==> config.mk <==
export PLATFORM = ihp-sg13g2
export DESIGN_NAME = apb_master_bridge
export DESIGN_NICKNAME = d
export VERILOG_FILES = /design/src/rtl/apb_master_bridge.sv
export SDC_FILE = /design/constraint.sdc
export NUM_CORES = 1
export LEC_CHECK = 0
export BUFFER_PORTS_ARGS = -buffer_cell sg13g2_buf_2
export CORE_UTILIZATION = 50
export DETAILED_ROUTE_END_ITERATION = 8
export GPL_ROUTABILITY_DRIVEN = 1
export GPL_TIMING_DRIVEN = 0
export HOLD_SLACK_MARGIN = 0.06
export PLACE_DENSITY_LB_ADDON = 0.15
export RECOVER_POWER = 100
export SETUP_SLACK_MARGIN = 0.1
export SKIP_LAST_GASP = 1
export SLEW_MARGIN = 40
export SYNTH_ARGS = -nofsm -noshare
export SYNTH_HDL_FRONTEND = slang
export SYNTH_SLANG_ARGS = --single-unit
==> constraint.sdc <==
create_clock -name pclk -period 1.5 [get_ports pclk]
set_input_delay 0.225 -clock pclk [delete_from_list [all_inputs] [get_ports pclk]]
set_output_delay 0.225 -clock pclk [all_outputs]
set_load 0.02 [all_outputs]
==> src/rtl/apb_master_bridge.sv <==
// Bridges a single-outstanding core load/store request onto APB-style setup/access
// transfers, returning read data and error (slave perr or access timeout) as a one-cycle pulse.
module apb_master_bridge #(
   parameter int unsigned ADDR_WIDTH = 32,
   parameter int unsigned DATA_WIDTH = 32,
   parameter int unsigned TIMEOUT    = 255
) (
   input  logic                  pclk,
   input  logic                  presetn,
   input  logic                  req_valid,
   output logic                  req_ready,
   input  logic                  req_write,
   input  logic [ADDR_WIDTH-1:0] req_addr,
   input  logic [DATA_WIDTH-1:0] req_wdata,
   input  logic [3:0]            req_wstrb,
   output logic                  rsp_valid,
   output logic [DATA_WIDTH-1:0] rsp_rdata,
   output logic                  rsp_err,
   output logic [ADDR_WIDTH-1:0] paddr,
   output logic [DATA_WIDTH-1:0] pdata,
   input  logic [DATA_WIDTH-1:0] prdata,
   output logic                  psel,
   output logic                  penable,
   output logic                  pwrite,
   output logic [3:0]            pstb,
   input  logic                  ready,
   input  logic                  perr
);

   localparam int unsigned       CW       = $clog2(TIMEOUT + 1);
   localparam logic [CW-1:0]     CNT_LAST = CW'(TIMEOUT - 1);

   typedef enum logic [1:0] {
      IDLE,
      SETUP,
      ACCESS
   } state_t;

   state_t                  r_state;
   logic [CW-1:0]           r_cnt;
   logic                    r_psel;
   logic                    r_penable;
   logic                    r_pwrite;
   logic [ADDR_WIDTH-1:0]   r_paddr;
   logic [DATA_WIDTH-1:0]   r_pdata;
   logic [3:0]              r_pstb;
   logic                    r_rsp_valid;
   logic                    r_rsp_err;
   logic [DATA_WIDTH-1:0]   r_rsp_rdata;

   // presetn gates req_ready so no request is acknowledged while reset is asserted
   assign req_ready = (r_state == IDLE) && presetn;

   assign psel      = r_psel;
   assign penable   = r_penable;
   assign pwrite    = r_pwrite;
   assign paddr     = r_paddr;
   assign pdata     = r_pdata;
   assign pstb      = r_pstb;
   assign rsp_valid = r_rsp_valid;
   assign rsp_err   = r_rsp_err;
   assign rsp_rdata = r_rsp_rdata;

   always_ff @(posedge pclk or negedge presetn) begin
      if (!presetn) begin
         r_state     <= IDLE;
         r_cnt       <= '0;
         r_psel      <= 1'b0;
         r_penable   <= 1'b0;
         r_pwrite    <= 1'b0;
         r_paddr     <= '0;
         r_pdata     <= '0;
         r_pstb      <= '0;
         r_rsp_valid <= 1'b0;
         r_rsp_err   <= 1'b0;
         r_rsp_rdata <= '0;
      end else begin
         r_rsp_valid <= 1'b0;
         case (r_state)
            IDLE: begin
               if (req_valid) begin
                  r_paddr   <= req_addr;
                  r_pdata   <= req_wdata;
                  r_pstb    <= req_wstrb;
                  r_pwrite  <= req_write;
                  r_psel    <= 1'b1;
                  r_penable <= 1'b0;
                  r_state   <= SETUP;
               end
            end
            SETUP: begin
               r_penable <= 1'b1;
               r_cnt     <= '0;
               r_state   <= ACCESS;
            end
            ACCESS: begin
               if (ready) begin
                  r_rsp_rdata <= r_pwrite ? '0 : prdata;
                  r_rsp_err   <= perr;
                  r_rsp_valid <= 1'b1;
                  r_psel      <= 1'b0;
                  r_penable   <= 1'b0;
                  r_state     <= IDLE;
               end else if (r_cnt == CNT_LAST) begin
                  r_rsp_rdata <= '0;
                  r_rsp_err   <= 1'b1;
                  r_rsp_valid <= 1'b1;
                  r_psel      <= 1'b0;
                  r_penable   <= 1'b0;
                  r_state     <= IDLE;
               end else begin
                  r_cnt <= r_cnt + CW'(1);
               end
            end
            default: begin
               r_psel    <= 1'b0;
               r_penable <= 1'b0;
               r_state   <= IDLE;
            end
         endcase
      end
   end

endmodule
==> impl_metrics.toml <==
[detailed_routing]
wirelength_mm = 24.72
dr.pass1.iters = 4
viasPerCell = 5.639
remaining_drc_errors = 0
num_vias = 4517
drt-initial-drc-count = 270
wl_per_cell_um = 30.86
final_antenna_net_count = 0

[floorplan]
die_w_um = 168.2
die_area_sq_um = 28290
core_sq_um = 17030
row_count = 34
fp.dieH_um = 168.2
n_tap_cell = 0
start_util = 0.5211
io_pins = 212

[synth]
postSynthAreaPerCell_sq_um = 22.52
yosys-top-cells-count = "dfrbpq_1 (114), mux2_1 (70), o21ai_1 (41), inv_1 (39), nand2_1 (37)"
synth.distinct_cells = 28
synth_nets = 500
synth.top_cell.area_share = 0.6295
yosys_register_bits = 114
yosysMostFrequentCell = "dfrbpq_1"
synth_ff_type = "dfrbpq_1"
yosys.area.top_type = "dfrbpq_1"
ys_seq_area_frac = 0.6295
netlist_area_sq_um = 8872
syn_inst = 394
synth_comb_area_leader = "multiplexers"
synth.area.top_cells = "dfrbpq_1 (63%), mux2_1 (14%), a21o_1 (4.6%), o21ai_1 (4.2%), nand2_1 (3.0%)"
muxShareOfSynthArea = 0.1432
synth-xor-area-share = 0.003272
yosysWarnings = 1
synth-compound-area-share = 0.09120
synth-simple-area-share = 0.06953

[global_routing]
grt_use_total = 0.1187
grt_overflow_total = 0
antenna_found_initial = 0
grt_pass1_wl_mm = 37.18
grt_max_degree = 17
grt_pass1_vias = 4784

[final_layout]
drive_above_1_share = 0.2322
post-route-util = 0.7851
instances_no_fill = 801
regArea_sq_um = 5585
insertedDiodeCount = 0
fin_nets = 895
fill_cells = 679
multiInputGateArea_sq_um = 2725
areaGrowthSynthToFinish_pct = 50.65

[setup_path]
crit_slowest_cell = "dfrbpq_1"
path_class = "reg -> reg"
cp.required_ns = 1.80
crit_arrival_ns = 1.63
crit_chain = "buf_1 -> buf_2 -> nor2b_1 -> nand3b_1 -> buf_4 -> buf_4 -> buf_2 -> o21ai_1 -> a21o_1"
worst_setup_path_end_kind = "register"
startpoint_type = "register"
slowest_delay_ns = 0.18
path_max_fanout = 8

[power]
p_int_w = 0.009437
p_comb_frac = 0.307
power.leakage_nw = 356.4
cellPowerDensity_nw_per_um2 = 989.9
power.switching_w = 0.003795
p_sw_frac = 0.2868
p_seq_frac = 0.498
peakVddDrop_mv = 12.96
pwr-share-clk = 0.196

[timing]
drv_fanout = 1
finalCriticalPeriod_ns = 1.329
min_period_over_period = 0.8859
setup_viol = 0
drv_slew = 0
worst_slack_ns = 0.1712
timing.hold.ws_ns = 0.07347
hold_viol = 0
slew_headroom = 0.9051
skew_ns = 0.006391
rsz0062_at_grt = "no"
worst_pin_slew_ns = 0.2379
fmaxAchievable_mhz = 752.6

[place]
place_hpwl_mm = 15.86
io_buffers = 211
gp_congestion = 0.5926
dp.cells = 642
post-place-ws_ns = 0.05250

[clocking]
cts_tree = "built"
cts_buffer_depth = 3
h-tree-depth = 5
root_buffer = "buf_4"
clk_pin_slew_ns = 0.04
clk_latency_ns = 0.42
cts_buffers = 49
clock-sinks = 114

[status]
status = "finished with violations"
violations = "max-fanout violations"

[job]
max-cap-violations = 0

[worst_hold_path]
hold_path_class = "in -> reg"
cell families (layout without fill, tap and decap cells):
group           count (synthesis)  count (layout)
simple gates                   72              72
xor+xnor                        2               2
compound gates                 76              76
flops                         114             114
buf+inv                        60             467
mux                            70              70
cells in the final DEF, fill, tap and decap left out, drive strengths merged, types with 4 or more instances in the layout:
cell type	instances
o21ai	41
buf	319
dlygate4sd3	94
dfrbpq	114
nor4	4
nor2	6
nor2b	5
nand2b	5
nand2	37
inv	54
a21o	32
mux2	70
nand3	4
area by class of cell:
class                      count  area share
inverter                      40     0.01670
multi-input combinational    220      0.2039
clock buffer                  49     0.06407
clock inverter                14    0.005701
buffer                        20     0.02525
timing repair buffer         344      0.2666
sequential                   114      0.4178
stage by stage:
| stage | total power (W) | cell area, sq um | setup TNS, ns |
|---|---|---|---|
| 3_5_place_dp | 0.01064 | 11060 | 0 |
| 3_3_place_gp | 0.01046 | 10790 | -35.26 |
| 2_1_floorplan | 0.008905 | 8872 | 0 |
| 5_1_grt | 0.01381 | 13370 | 0 |
| 4_1_cts | 0.01338 | 13530 | 0 |
| 6_report | 0.01323 | 13370 | 0 |
metal layers:
metal   share of wire  GRT usage  routed length [um]  vias up
Metal4          0.031   0.005153                 766        0
Metal5              0          0                   0        -
Metal3           0.41     0.1658               10110      109
Metal1              -          -                   -     2234
Metal2           0.56     0.3233               13840     2174
sequential cells by signal, summed over array words and instances, names as in the netlist:
register	flops
pwrite	1
rsp_valid	1
pdata	32
paddr	32
rsp_err	1
r_state	1
penable	1
psel	1
pstb	4
rsp_rdata	32
r_cnt	8
power groups by stage:
stage | registers, W | clock network [W] | logic [W]
floorplan | 0.00725 | 0 | 0.00165
global placement | 0.00654 | 0 | 0.00392
detailed placement | 0.00656 | 0 | 0.00409
CTS | 0.00655 | 0.00257 | 0.00425
global route | 0.00670 | 0.00276 | 0.00436
finish | 0.00658 | 0.00259 | 0.00406
critical path, delay by kind of cell, from the launching register on:
family	cells	cell delay (ns)
DFF	1	0.18
AOI/OAI and AO/OA	2	0.23
and+or+nand+nor	2	0.25
buffers and inverters	5	0.55
path summary, 6_finish.rpt:
check                           start       endpoint  slack, ns  cells past startpoint
min in group asynchronous     presetn  rsp_rdata[31]       0.30                      3
min                        prdata[16]  rsp_rdata[16]       0.07                      4
min reg2reg                   rsp_err        rsp_err       0.30                      2
max in group asynchronous     presetn      paddr[14]       0.54                      5
max reg2reg                   penable  rsp_rdata[28]       0.17                      9
max                           penable  rsp_rdata[28]       0.17                      9
repair_timing:
action / in CTS / in global routing
hold buffers: 93 / 1
pin swaps: 0 / 1
gates resized for setup: 8 / 7
endpoints found under the setup margin: 81 / 82
hold endpoints to repair: 93 / 1
setup buffers: 1 / 1
Note: power is estimated with default switching activity, not from simulation.
